## config.mk

```make
export PLATFORM = asap7
export DESIGN_NAME = secure_router_deser_flat
export DESIGN_NICKNAME = d
export VERILOG_FILES = /design/src/rtl/secure_router_deser_pkg.sv /design/src/rtl/secure_router_deser_if.sv /design/src/rtl/secure_router_deser.sv /design/src/flat_wrapper.sv
export SDC_FILE = /design/constraint.sdc
export NUM_CORES = 1
export LEC_CHECK = 0
export BUFFER_PORTS_ARGS = -buffer_cell BUFx2_ASAP7_75t_R
export CORE_ASPECT_RATIO = 0.5
export CORE_UTILIZATION = 45
export CORNER = WC
export CTS_CLUSTER_DIAMETER = 15
export DETAILED_ROUTE_END_ITERATION = 7
export GPL_TIMING_DRIVEN = 1
export PLACE_DENSITY_LB_ADDON = 0.2
export SKIP_CTS_REPAIR_TIMING = 1
export SYNTH_ARGS = -nofsm -noshare
export SYNTH_HDL_FRONTEND = slang
export SYNTH_SLANG_ARGS = --single-unit
```

## constraint.sdc

```tcl
# times in ps, capacitances in fF
create_clock -name clk -period 380 [get_ports clk]
set_clock_uncertainty 5 [all_clocks]
set_input_delay 57 -clock clk [delete_from_list [all_inputs] [get_ports clk]]
set_output_delay 57 -clock clk [all_outputs]
set_load 5 [all_outputs]
```

## src/rtl/secure_router_deser_pkg.sv

```systemverilog
// Shared constants for the secure router per-port serial receiver:
// FSM state encodings, error codes and the default decryption key.
package secure_router_deser_pkg;

  localparam int DEFAULT_DATA_W = 4;
  localparam int DEFAULT_GAP_MAX = 8;
  localparam logic [DEFAULT_DATA_W-1:0] DEFAULT_KEY = 4'b1010;

  typedef enum logic {
    ST_IDLE = 1'b0,
    ST_RECV = 1'b1
  } state_e;

  typedef enum logic [1:0] {
    ERR_NONE    = 2'b00,
    ERR_PARITY  = 2'b01,
    ERR_TIMEOUT = 2'b10
  } err_e;

endpackage

```

## src/rtl/secure_router_deser_if.sv

```systemverilog
// Serial-in / parallel-out bundle between a router port and its receiver.
// master drives the strobed serial stream, slave is the deserialiser.
interface secure_router_deser_if #(
  parameter int DATA_W = 4
);

  logic              data_in;
  logic              strobe_in;
  logic [DATA_W-1:0] data_out;
  logic              valid_out;
  logic              err_out;
  logic [1:0]        err_type;
  logic [7:0]        frame_cnt;
  logic              busy;

  modport master (
    output data_in, strobe_in,
    input  data_out, valid_out, err_out, err_type, frame_cnt, busy
  );

  modport slave (
    input  data_in, strobe_in,
    output data_out, valid_out, err_out, err_type, frame_cnt, busy
  );

endinterface

```

## src/rtl/secure_router_deser.sv

```systemverilog
// Per-port receiver: collects an MSB-first strobed frame plus even parity bit,
// decrypts good frames by XOR with KEY, and flags parity or gap-timeout errors.
module secure_router_deser
  import secure_router_deser_pkg::*;
#(
  parameter int                DATA_W  = DEFAULT_DATA_W,
  parameter logic [DATA_W-1:0] KEY     = DEFAULT_KEY,
  parameter int                GAP_MAX = DEFAULT_GAP_MAX
) (
  input logic                  clk,
  input logic                  rst,
  secure_router_deser_if.slave bus
);

  localparam int CNT_W = $clog2(DATA_W + 1);
  localparam int GAP_W = $clog2(GAP_MAX + 1);

  state_e            state_q, state_d;
  logic [DATA_W-1:0] shift_q, shift_d;
  logic [CNT_W-1:0]  bit_cnt_q, bit_cnt_d;
  logic [GAP_W-1:0]  gap_cnt_q, gap_cnt_d;
  logic [DATA_W-1:0] data_q, data_d;
  logic              valid_q, valid_d;
  logic              err_q, err_d;
  err_e              err_type_q, err_type_d;
  logic [7:0]        frame_cnt_q, frame_cnt_d;

  always_ff @(posedge clk) begin
    if (rst) begin
      state_q     <= ST_IDLE;
      shift_q     <= '0;
      bit_cnt_q   <= '0;
      gap_cnt_q   <= '0;
      data_q      <= '0;
      valid_q     <= 1'b0;
      err_q       <= 1'b0;
      err_type_q  <= ERR_NONE;
      frame_cnt_q <= '0;
    end else begin
      state_q     <= state_d;
      shift_q     <= shift_d;
      bit_cnt_q   <= bit_cnt_d;
      gap_cnt_q   <= gap_cnt_d;
      data_q      <= data_d;
      valid_q     <= valid_d;
      err_q       <= err_d;
      err_type_q  <= err_type_d;
      frame_cnt_q <= frame_cnt_d;
    end
  end

  always_comb begin
    state_d     = state_q;
    shift_d     = shift_q;
    bit_cnt_d   = bit_cnt_q;
    gap_cnt_d   = gap_cnt_q;
    data_d      = data_q;
    valid_d     = 1'b0;
    err_d       = 1'b0;
    err_type_d  = err_type_q;
    frame_cnt_d = frame_cnt_q;

    case (state_q)
      ST_IDLE: begin
        if (bus.strobe_in) begin
          shift_d   = {shift_q[DATA_W-2:0], bus.data_in};
          bit_cnt_d = CNT_W'(1);
          gap_cnt_d = '0;
          state_d   = ST_RECV;
        end
      end
      ST_RECV: begin
        if (bus.strobe_in) begin
          gap_cnt_d = '0;
          // The (DATA_W+1)th strobed bit is parity over the ciphertext.
          if (bit_cnt_q == CNT_W'(DATA_W)) begin
            state_d = ST_IDLE;
            if ((^shift_q ^ bus.data_in) == 1'b0) begin
              data_d      = shift_q ^ KEY;
              valid_d     = 1'b1;
              frame_cnt_d = frame_cnt_q + 8'd1;
            end else begin
              err_d      = 1'b1;
              err_type_d = ERR_PARITY;
            end
          end else begin
            shift_d   = {shift_q[DATA_W-2:0], bus.data_in};
            bit_cnt_d = bit_cnt_q + CNT_W'(1);
          end
        end else if (gap_cnt_q == GAP_W'(GAP_MAX - 1)) begin
          err_d      = 1'b1;
          err_type_d = ERR_TIMEOUT;
          state_d    = ST_IDLE;
        end else begin
          gap_cnt_d = gap_cnt_q + GAP_W'(1);
        end
      end
      default: state_d = ST_IDLE;
    endcase
  end

  assign bus.data_out  = data_q;
  assign bus.valid_out = valid_q;
  assign bus.err_out   = err_q;
  assign bus.err_type  = err_type_q;
  assign bus.frame_cnt = frame_cnt_q;
  assign bus.busy      = (state_q == ST_RECV);

endmodule

```

## src/flat_wrapper.sv

```systemverilog
// flat-port wrapper written by rule: the top's interface ports become plain ports
module secure_router_deser_flat import secure_router_deser_pkg::*;
#(
  parameter int                DATA_W  = DEFAULT_DATA_W,
  parameter logic [DATA_W-1:0] KEY     = DEFAULT_KEY,
  parameter int                GAP_MAX = DEFAULT_GAP_MAX
)
  (clk, rst, bus_data_in, bus_strobe_in, bus_data_out, bus_valid_out, bus_err_out, bus_err_type, bus_frame_cnt, bus_busy);
  secure_router_deser_if #(.DATA_W(DATA_W)) bus_i ();
  input logic clk;
  input logic rst;
  input wire logic [$bits(bus_i.data_in)-1:0] bus_data_in;
  input wire logic [$bits(bus_i.strobe_in)-1:0] bus_strobe_in;
  output wire logic [$bits(bus_i.data_out)-1:0] bus_data_out;
  output wire logic [$bits(bus_i.valid_out)-1:0] bus_valid_out;
  output wire logic [$bits(bus_i.err_out)-1:0] bus_err_out;
  output wire logic [$bits(bus_i.err_type)-1:0] bus_err_type;
  output wire logic [$bits(bus_i.frame_cnt)-1:0] bus_frame_cnt;
  output wire logic [$bits(bus_i.busy)-1:0] bus_busy;
  assign bus_i.data_in = bus_data_in;
  assign bus_i.strobe_in = bus_strobe_in;
  assign bus_data_out = bus_i.data_out;
  assign bus_valid_out = bus_i.valid_out;
  assign bus_err_out = bus_i.err_out;
  assign bus_err_type = bus_i.err_type;
  assign bus_frame_cnt = bus_i.frame_cnt;
  assign bus_busy = bus_i.busy;
  secure_router_deser #(.DATA_W(DATA_W), .KEY(KEY), .GAP_MAX(GAP_MAX)) u_core (.clk(clk), .rst(rst), .bus(bus_i));
endmodule
```

==> flow_metrics.py, run 1 <==
metrics = {
    "timing": {
        "min_period_over_period_pct": 99.8,
        "hold_violations": 0,
        "slew_headroom_pct": 72.8,
        "timing.fmax_mhz": 2640,
        "worstMarginPinSlew_ps": 87.2,
        "drv_slew": 0,
        "setup_tns_ps": 0,
        "rsz0062_at_grt": "true",
        "setup_viol": 0,
        "fin_crit_ps": 379,
    },
    "routing": {
        "wire_per_inst_um": 1.60,
        "finalWirelength_um": 357,
        "first_iter_violations": 17,
        "ant_nets": 0,
        "drc": 0,
        "top_layer_used": "M5",
        "first_pass_iters": 2,
        "wl_m3_um": 157,
        "avgViaCountPerCell": 6.42,
        "wirelength_m2_um": 163,
        "vias": 1431,
        "dr_wl_m4_um": 28,
    },
    "hold_path": {
        "holdPathEnd": "u_core.shift_q[0]",
        "hp-class": "primary input to register",
        "whs_path_depth": 2,
        "worstHoldStart": "bus_data_in",
    },
    "finish": {
        "final_nets": 194,
        "area_growth_pct": 10.6,
        "drive_above_1_share_pct": 37.0,
        "design_area_um2": 23.5,
        "n_antenna_cell": 0,
        "fin_cells": 223,
    },
    "synth": {
        "synth_top_area_share_pct": 38.4,
        "synth_cell_types": 29,
        "syn-cell-area_um2": 21.3,
        "ys_ff_latch": 28,
        "syn_nets": 171,
        "yosysSeqAreaShare_pct": 38.4,
        "synth_warnings": 1,
        "synth_cells": 167,
        "syn_avg_cell_area_um2": 0.127,
        "synth_top_cell_by_area": "DFFHQNx1",
        "netlist_top_cells_area": "DFFHQNx1, OA211x2, INVx1",
    },
    "critical_path": {
        "startpoint_type": "register",
        "r2r_slack_ps": 0.7,
        "r2r_cells": 5,
        "reg2reg_from": "u_core.shift_q[3]",
        "path_max_fanout": 8,
        "crit_required_ps": 437,
        "critPathKind": "register to register",
        "end_kind": "register",
        "reg2reg_to": "u_core.bus.frame_cnt[1]",
        "critPathArrivalTime_ps": 436,
    },
    "run_status": {
        "status": "complete, no violations",
    },
    "placed_design": {
        "dp_cells": 217,
        "place_area_um2": 23.0,
        "gp_congestion": 0.541,
        "port_buffers": 20,
        "place_hpwl_um": 261,
    },
    "clock_tree": {
        "cts_buffer_depth": 2,
        "cts_root_buffer": "BUFx2",
        "clock_sinks": 28,
        "clk_pin_slew_ps": 79,
        "cts_tree": "built",
        "cts_inserted_buffers": 3,
        "clkLatencyLatePin_ps": 80,
        "htreeDepth": 1,
    },
    "global_route": {
        "grt_overflow": 0,
        "grt_start_max_net_pins": 16,
        "grt_pass1_wl_um": 573,
        "grt_pass1_vias": 1287,
        "track_usage_pct": 5.42,
    },
    "floorplan": {
        "initial_core_util_pct": 47.9,
        "io_pins": 21,
        "dieHeight_um": 6.86,
        "die_x_um": 11.7,
        "dieArea_um2": 80.4,
        "rows": 17,
        "core_area_um2": 44.4,
    },
    "pwr": {
        "cellPowerDensity_nw_per_um2": 5180,
        "peakVddDrop_mv": 1.72,
        "leakage_uw": 0.296,
    },
    "flow_run": {
        "maxCapViolCount": 0,
    },
}
routing by layer:
| metal | vias up | GRT usage [%] |
|---|---|---|
| M7 | - | 0 |
| M1 | 597 | - |
| M6 | 0 | 0 |
| M4 | 14 | 2.49 |
| M2 | 762 | 13.0 |
| M5 | 0 | 1.41 |
| M3 | 58 | 9.66 |
synthesized netlist by cell type (all sizes together):
| cell type | instances |
|---|---|
| BUF | 18 |
| OAI21 | 1 |
| OR4 | 5 |
| AND4 | 1 |
| OR3 | 8 |
| NAND2 | 6 |
| INV | 30 |
| AOI211 | 4 |
| AND5 | 3 |
| AO31 | 2 |
| OR5 | 3 |
| DFFHQN | 28 |
| OA21 | 1 |
| AND2 | 3 |
| AO22 | 1 |
| OR2 | 2 |
| XOR2 | 2 |
| AO21 | 16 |
| XNOR2 | 4 |
| NOR2 | 8 |
| AND3 | 8 |
| NAND3 | 1 |
| OA211 | 12 |
flip-flops by register name, summed over array words and instances (netlist names):
register	cells
u_core.bus.err_type	2
u_core.bus.valid_out	1
u_core.bit_cnt_q	3
u_core.gap_cnt_q	4
u_core.bus.frame_cnt	8
u_core.shift_q	4
u_core.bus.data_out	4
u_core.bus.busy	1
u_core.bus.err_out	1
cell type report:
type | instances | area, µm²
clock buffers | 4 | 0.335
fillers | 256 | 20.8
inverters | 30 | 1.37
multi-input cells | 92 | 10.1
flip-flops and latches | 28 | 8.16
well taps | 34 | 0.991
repair buffers | 35 | 2.55
critical path, stage by stage (launching register included):
cell and delay (ps):
DFFHQNx1 104, XNOR2x1 43, XNOR2x1 45, XOR2x2 78
AND5x1 63, AO21x2 26
placed cells by master (no fill, tap or decap):
cell	count
BUFx2	38
INVx1	29
DFFHQNx1	28
AO21x1	13
OA211x2	12
NOR2x1	8
OR3x1	8
AND3x1	8
NAND2x1	5
OR4x1	4
AOI211x1	4
AND2x2	3
XOR2x2	3
AND5x1	3
AO21x2	3
OR5x1	3
XNOR2x2	2
XNOR2x1	2
OR2x2	2
AO31x2	2
INVx5	1
NAND3x1	1
AND4x1	1
OR4x2	1
AO22x1	1
NAND2x2	1
OA21x2	1
OAI21x1	1
BUFx4f	1
cell families (layout without fill, tap and decap cells):
kind of cell,count (synthesis),after routing,share of synthesized area [%]
compound gates,37,37,20.5
buf+inv,48,69,15.1
xor+xnor,6,7,4.66
simple gates,48,48,21.4
flops,28,28,38.4
stage by stage:
stage               hold WS [ps]  total power, µW  setup slack (ps)  util [%]
finish                      12.4              122             0.680      53.0
global route                7.84              126             -9.56      53.0
CTS                        -9.98              121             -16.1      52.5
detailed placement          86.8             91.7             -6.31      51.8
global placement            86.6             91.5             -1.58      51.8
floorplan                   73.6             91.1             -13.9         -
how the worst max path moves through the flow:
stage                            startpoint                 endpoint  slack (ps)  depth (start not counted)
after floorplan           u_core.shift_q[3]   u_core.bus.data_out[3]         -14                          7
after global placement    u_core.shift_q[3]  u_core.bus.frame_cnt[2]          -2                          5
after detailed placement  u_core.shift_q[3]  u_core.bus.frame_cnt[3]          -6                          5
after CTS                 u_core.shift_q[3]  u_core.bus.frame_cnt[3]         -16                          5
after global routing      u_core.shift_q[3]  u_core.bus.frame_cnt[1]         -10                          5
final                     u_core.shift_q[3]  u_core.bus.frame_cnt[1]         0.7                          5
where the power goes:
| group | switching [µW] | total [µW] | internal (µW) |
|---|---|---|---|
| Sequential | 1.16 | 70.9 | 69.7 |
| Combinational | 11.8 | 19.8 | 7.78 |
| Clock | 21.2 | 31.3 | 10.2 |
Power figures use the tool's default switching activity.
==> run 2, diff against run 1 <==
==> constraint.sdc (replaced) <==
# times in ps, capacitances in fF
create_clock -name clk -period 380 [get_ports clk]
set_clock_uncertainty 5 [all_clocks]
set_input_delay 57 -clock clk [delete_from_list [all_inputs] [get_ports clk]]
set_output_delay 57 -clock clk [all_outputs]
set_load 2 [all_outputs]
==> run 2 against run 1 <==
Maximum frequency rose by 0.33%. Global-route usage grew 0.11 points. Design area barely moved. First-iteration DRC count grew to 3.3 times the previous value. Utilization hardly changed. Sequential power barely moved. Critical endpoint is now u_core.bus.err_type[0]. Total power is 1.8% lower.
==> flow_metrics.py, run 2 (same netlist as run 1, synthesis figures left out) <==
metrics = {
    "critical_path": {
        "startpoint_type": "register",
        "r2r_slack_ps": 2,
        "r2r_cells": 5,
        "end_kind": "register",
        "critPathArrivalTime_ps": 432,
        "cp-startpoint": "u_core.shift_q[3]",
        "path_max_fanout": 7,
        "critPathKind": "register to register",
        "reg2reg_from": "u_core.shift_q[3]",
        "crit_required_ps": 434,
        "reg2reg_to": "u_core.bus.err_type[0]",
    },
    "pwr": {
        "peakVddDrop_mv": 1.90,
        "internal_power_uw": 85.7,
        "cellPowerDensity_nw_per_um2": 5100,
        "pwr-share-clk_pct": 23.9,
        "switching_share_pct": 28.3,
        "leakage_uw": 0.297,
        "comb_power_share_pct": 16.9,
        "p_switching_uw": 33.9,
        "p_seq_share_pct": 59.2,
    },
    "floorplan": {
        "die_x_um": 11.7,
        "core_area_um2": 44.4,
        "rows": 17,
        "dieArea_um2": 80.4,
        "initial_core_util_pct": 47.9,
        "dieHeight_um": 6.86,
        "io_pins": 21,
    },
    "finish": {
        "final_nets": 194,
        "final_util_pct": 53.0,
        "layout_commonest_cell": "BUFx2",
        "n_antenna_cell": 0,
        "most-common-layout-cells": "BUFx2, INVx1, DFFHQNx1",
        "design_area_um2": 23.5,
        "largest_reg_flops": 8,
        "area_growth_pct": 10.6,
        "drive_above_1_share_pct": 37.6,
        "fill_cells": 237,
    },
    "timing": {
        "rsz0062_at_grt": "true",
        "setup_viol": 0,
        "worstMarginPinSlew_ps": 89.6,
        "drv_slew": 0,
        "fin_crit_ps": 378,
        "hold_violations": 0,
        "min_period_over_period_pct": 99.5,
        "slew_headroom_pct": 72.0,
        "timing.fmax_mhz": 2640,
        "fin_ws_ps": 1.91,
    },
    "clock_tree": {
        "htreeDepth": 1,
        "cts_buffer_depth": 2,
        "cts_inserted_buffers": 3,
        "clk_pin_slew_ps": 79,
        "clock_sinks": 28,
        "clkLatencyLatePin_ps": 80,
        "cts_root_buffer": "BUFx2",
        "cts_tree": "built",
    },
    "hold_path": {
        "hp-class": "primary input to register",
        "holdPathEnd": "u_core.shift_q[0]",
        "whs_path_depth": 2,
        "worstHoldStart": "bus_data_in",
    },
    "global_route": {
        "grt_pass1_wl_um": 594,
        "track_usage_pct": 5.52,
        "grt_overflow": 0,
        "grt_start_max_net_pins": 17,
        "grt_pass1_vias": 1353,
    },
    "placed_design": {
        "port_buffers": 20,
        "gp_congestion": 0.541,
        "place_hpwl_um": 262,
        "place_area_um2": 23.0,
        "pre_cts_slack_ps": -6.91,
    },
    "routing": {
        "first_pass_iters": 3,
        "drc": 0,
        "avgViaCountPerCell": 6.44,
        "wire_per_inst_um": 1.57,
        "first_iter_violations": 56,
        "finalWirelength_um": 350,
        "vias": 1437,
        "ant_nets": 0,
    },
    "run_status": {
        "status": "complete, no violations",
    },
    "flow_run": {
        "maxCapViolCount": 0,
    },
}
==> run 2: layer usage <==
metal / routed length (µm) / track usage [%] / up-vias
M4: 28 / 2.44 / 15
M6: 0 / 0 / 0
M5: 11 / 1.51 / 0
M7: 0 / 0 / -
M3: 155 / 9.39 / 65
M2: 155 / 13.8 / 760
M1: - / - / 597
==> run 2: area by class of cell <==
cell class	count	area, µm²	share of cell area (%)
clock inverters	1	0.0729	0.310
well taps	34	0.991	4.22
repair buffers	35	2.57	10.9
multi-input cells	92	10.1	43.1
clock buffers	3	0.219	0.930
inverters	30	1.37	5.83
flip-flops and latches	28	8.16	34.7
==> run 2: per-stage QoR <==
step,std cells,TNS [ps],hold WS (ps),power [µW]
finish,223,0,12.6,120
global route,223,-51.8,7.36,124
CTS,221,-68.5,10.1,118
detailed placement,217,-24.2,87.2,91.4
global placement,217,-3.42,86.4,91.3
floorplan,167,-94.9,73.6,90.9
==> run 2: worst max path at each step <==
stage,to,slack (ps)
4_1_cts,u_core.bus.frame_cnt[3],-16
5_1_grt,u_core.bus.frame_cnt[1],-12
3_3_place_gp,u_core.bus.frame_cnt[2],-2
3_5_place_dp,u_core.bus.frame_cnt[3],-7
6_report,u_core.bus.err_type[0],2
2_1_floorplan,u_core.bus.data_out[3],-14
==> run 2: power by group through the flow <==
stage	sequential, µW	clock, µW	combinational [µW]
2_1_floorplan	73.7	0	17.2
3_3_place_gp	73.7	0	17.6
3_5_place_dp	73.7	0	17.7
4_1_cts	71.0	29.6	17.7
5_1_grt	71.1	31.7	21.4
6_report	70.9	28.6	20.3
==> run 2: critical path, cell delays in order (launching register included) <==
cell and delay, ps:
DFFHQNx1 102, XNOR2x1 43, XNOR2x1 45, XOR2x2 64, OR4x2 76, AOI211x1 24
==> run 3, diff against run 2 <==
--- a/config.mk
+++ b/config.mk
@@ -9,10 +9,12 @@
 export CORE_ASPECT_RATIO = 0.5
 export CORE_UTILIZATION = 45
 export CORNER = WC
+export CTS_BUF_LIST = BUFx4_ASAP7_75t_R BUFx8_ASAP7_75t_R BUFx16f_ASAP7_75t_R
 export CTS_CLUSTER_DIAMETER = 15
 export DETAILED_ROUTE_END_ITERATION = 7
 export GPL_TIMING_DRIVEN = 1
 export PLACE_DENSITY_LB_ADDON = 0.2
+export SETUP_SLACK_MARGIN = 15.0
 export SKIP_CTS_REPAIR_TIMING = 1
 export SYNTH_ARGS = -nofsm -noshare
 export SYNTH_HDL_FRONTEND = slang
==> run 3 against run 2 <==
Setup slack improved by 4.4 ps. Total power increased by 7.2%. Global-route usage down 0.23 points. Critical path depth did not move. Count of clock-buffer cells in the layout grew 1. Critical path type unchanged.
==> flow_metrics.py, run 3 (same netlist as run 1, synthesis figures left out) <==
metrics = {
    "placed_design": {
        "gp_congestion": 0.534,
        "port_buffers": 20,
        "dp_cells": 215,
        "place_hpwl_um": 256,
        "place_area_um2": 22.8,
    },
    "hold_path": {
        "hp-class": "primary input to register",
        "whs_path_depth": 2,
    },
    "global_route": {
        "grt_pass1_vias": 1304,
        "grt_start_max_net_pins": 16,
        "grt_pass1_wl_um": 570,
        "grt_overflow": 0,
        "track_usage_pct": 5.29,
    },
    "finish": {
        "final_nets": 191,
        "drive_above_1_share_pct": 36.6,
        "final_util_pct": 53.0,
        "fill_cells": 248,
        "area_growth_pct": 10.6,
        "most-common-layout-cells": "BUFx2, INVx1, DFFHQNx1",
        "layout_commonest_cell": "BUFx2",
        "fin_cells": 220,
        "largest_reg_flops": 8,
        "design_area_um2": 23.5,
        "n_antenna_cell": 0,
    },
    "floorplan": {
        "initial_core_util_pct": 47.9,
        "io_pins": 21,
        "dieHeight_um": 6.86,
        "core_area_um2": 44.4,
        "die_x_um": 11.7,
        "rows": 17,
        "dieArea_um2": 80.4,
    },
    "critical_path": {
        "end_kind": "register",
        "path_max_fanout": 5,
        "critPathKind": "register to register",
        "r2r_cells": 5,
        "startpoint_type": "register",
        "critPathArrivalTime_ps": 429,
        "crit_required_ps": 435,
    },
    "routing": {
        "finalWirelength_um": 348,
        "wire_per_inst_um": 1.58,
        "vias": 1410,
        "ant_nets": 0,
        "first_pass_iters": 2,
        "first_iter_violations": 28,
        "drc": 0,
        "avgViaCountPerCell": 6.41,
    },
    "timing": {
        "setup_viol": 0,
        "rsz0062_at_grt": "true",
        "worstMarginPinSlew_ps": 98.4,
        "drv_slew": 0,
        "timing.fmax_mhz": 2680,
        "setup_tns_ps": 0,
        "fin_crit_ps": 374,
        "hold_violations": 0,
        "min_period_over_period_pct": 98.3,
        "slew_headroom_pct": 69.2,
        "hold_slack_ps": 22.3,
    },
    "pwr": {
        "cellPowerDensity_nw_per_um2": 5460,
        "leakage_uw": 0.297,
        "peakVddDrop_mv": 1.53,
    },
    "clock_tree": {
        "clk_pin_slew_ps": 45,
        "htreeDepth": 1,
        "cts_tree": "built",
        "clkLatencyLatePin_ps": 79,
        "cts_buffer_depth": 2,
        "cts_inserted_buffers": 3,
        "clock_sinks": 28,
        "cts_root_buffer": "BUFx4",
    },
    "flow_run": {
        "maxCapViolCount": 0,
    },
    "run_status": {
        "status": "complete, no violations",
    },
}
run 3: changes by cell type in the layout (fill, tap and decap cells not counted), sizes merged:
cell  change
BUF       -2
INV       -1
run 3: path summary, 6_finish.rpt:
check | from | to | slack, ps
hold / removal | bus_data_in | u_core.shift_q[0] | 22
setup / recovery | u_core.shift_q[3] | u_core.bus.frame_cnt[7] | 6
setup reg to reg | u_core.shift_q[3] | u_core.bus.frame_cnt[7] | 6
hold reg to reg | u_core.bus.err_type[0] | u_core.bus.err_type[0] | 86
run 3: worst max-delay path: stages (launching register included):
cell	delay [ps]
DFFHQNx1	94
XNOR2x1	43
XNOR2x1	45
XNOR2x2	72
OR5x1	80
OAI21x1	15
run 3: area by class of cell:
| class | count | area [µm²] | share of cell area (%) |
|---|---|---|---|
| clock buffers | 4 | 0.481 | 2.05 |
| repair buffers | 32 | 2.33 | 9.92 |
| multi-input cells | 92 | 10.2 | 43.3 |
| well taps | 34 | 0.991 | 4.22 |
| flip-flops and latches | 28 | 8.16 | 34.7 |
| inverters | 30 | 1.37 | 5.83 |
run 3: where the power goes:
| group | internal [µW] | leakage (µW) | switching [µW] | total, µW |
|---|---|---|---|---|
| clock network | 18.2 | 0.00825 | 20.5 | 38.6 |
| logic | 7.60 | 0.216 | 11.2 | 19.1 |
| registers | 69.5 | 0.0723 | 1.20 | 70.8 |
run 3: routing by layer:
metal	vias to the layer above	track usage, %	part of all wire, %	wire length, µm
M7	-	0	0	0
M6	0	0	0	0
M5	0	1.36	2.6	9
M4	15	2.49	8.3	29
M3	63	9.43	43	150
M2	742	12.7	45	158
M1	590	-	-	-
run 3: through the flow:
| step | worst slack, ps | power [µW] |
|---|---|---|
| 2_1_floorplan | -13.8 | 90.9 |
| 3_3_place_gp | -3.27 | 91.2 |
| 3_5_place_dp | -8.10 | 91.3 |
| 4_1_cts | -9.47 | 127 |
| 5_1_grt | -2.80 | 132 |
| 6_report | 6.33 | 128 |
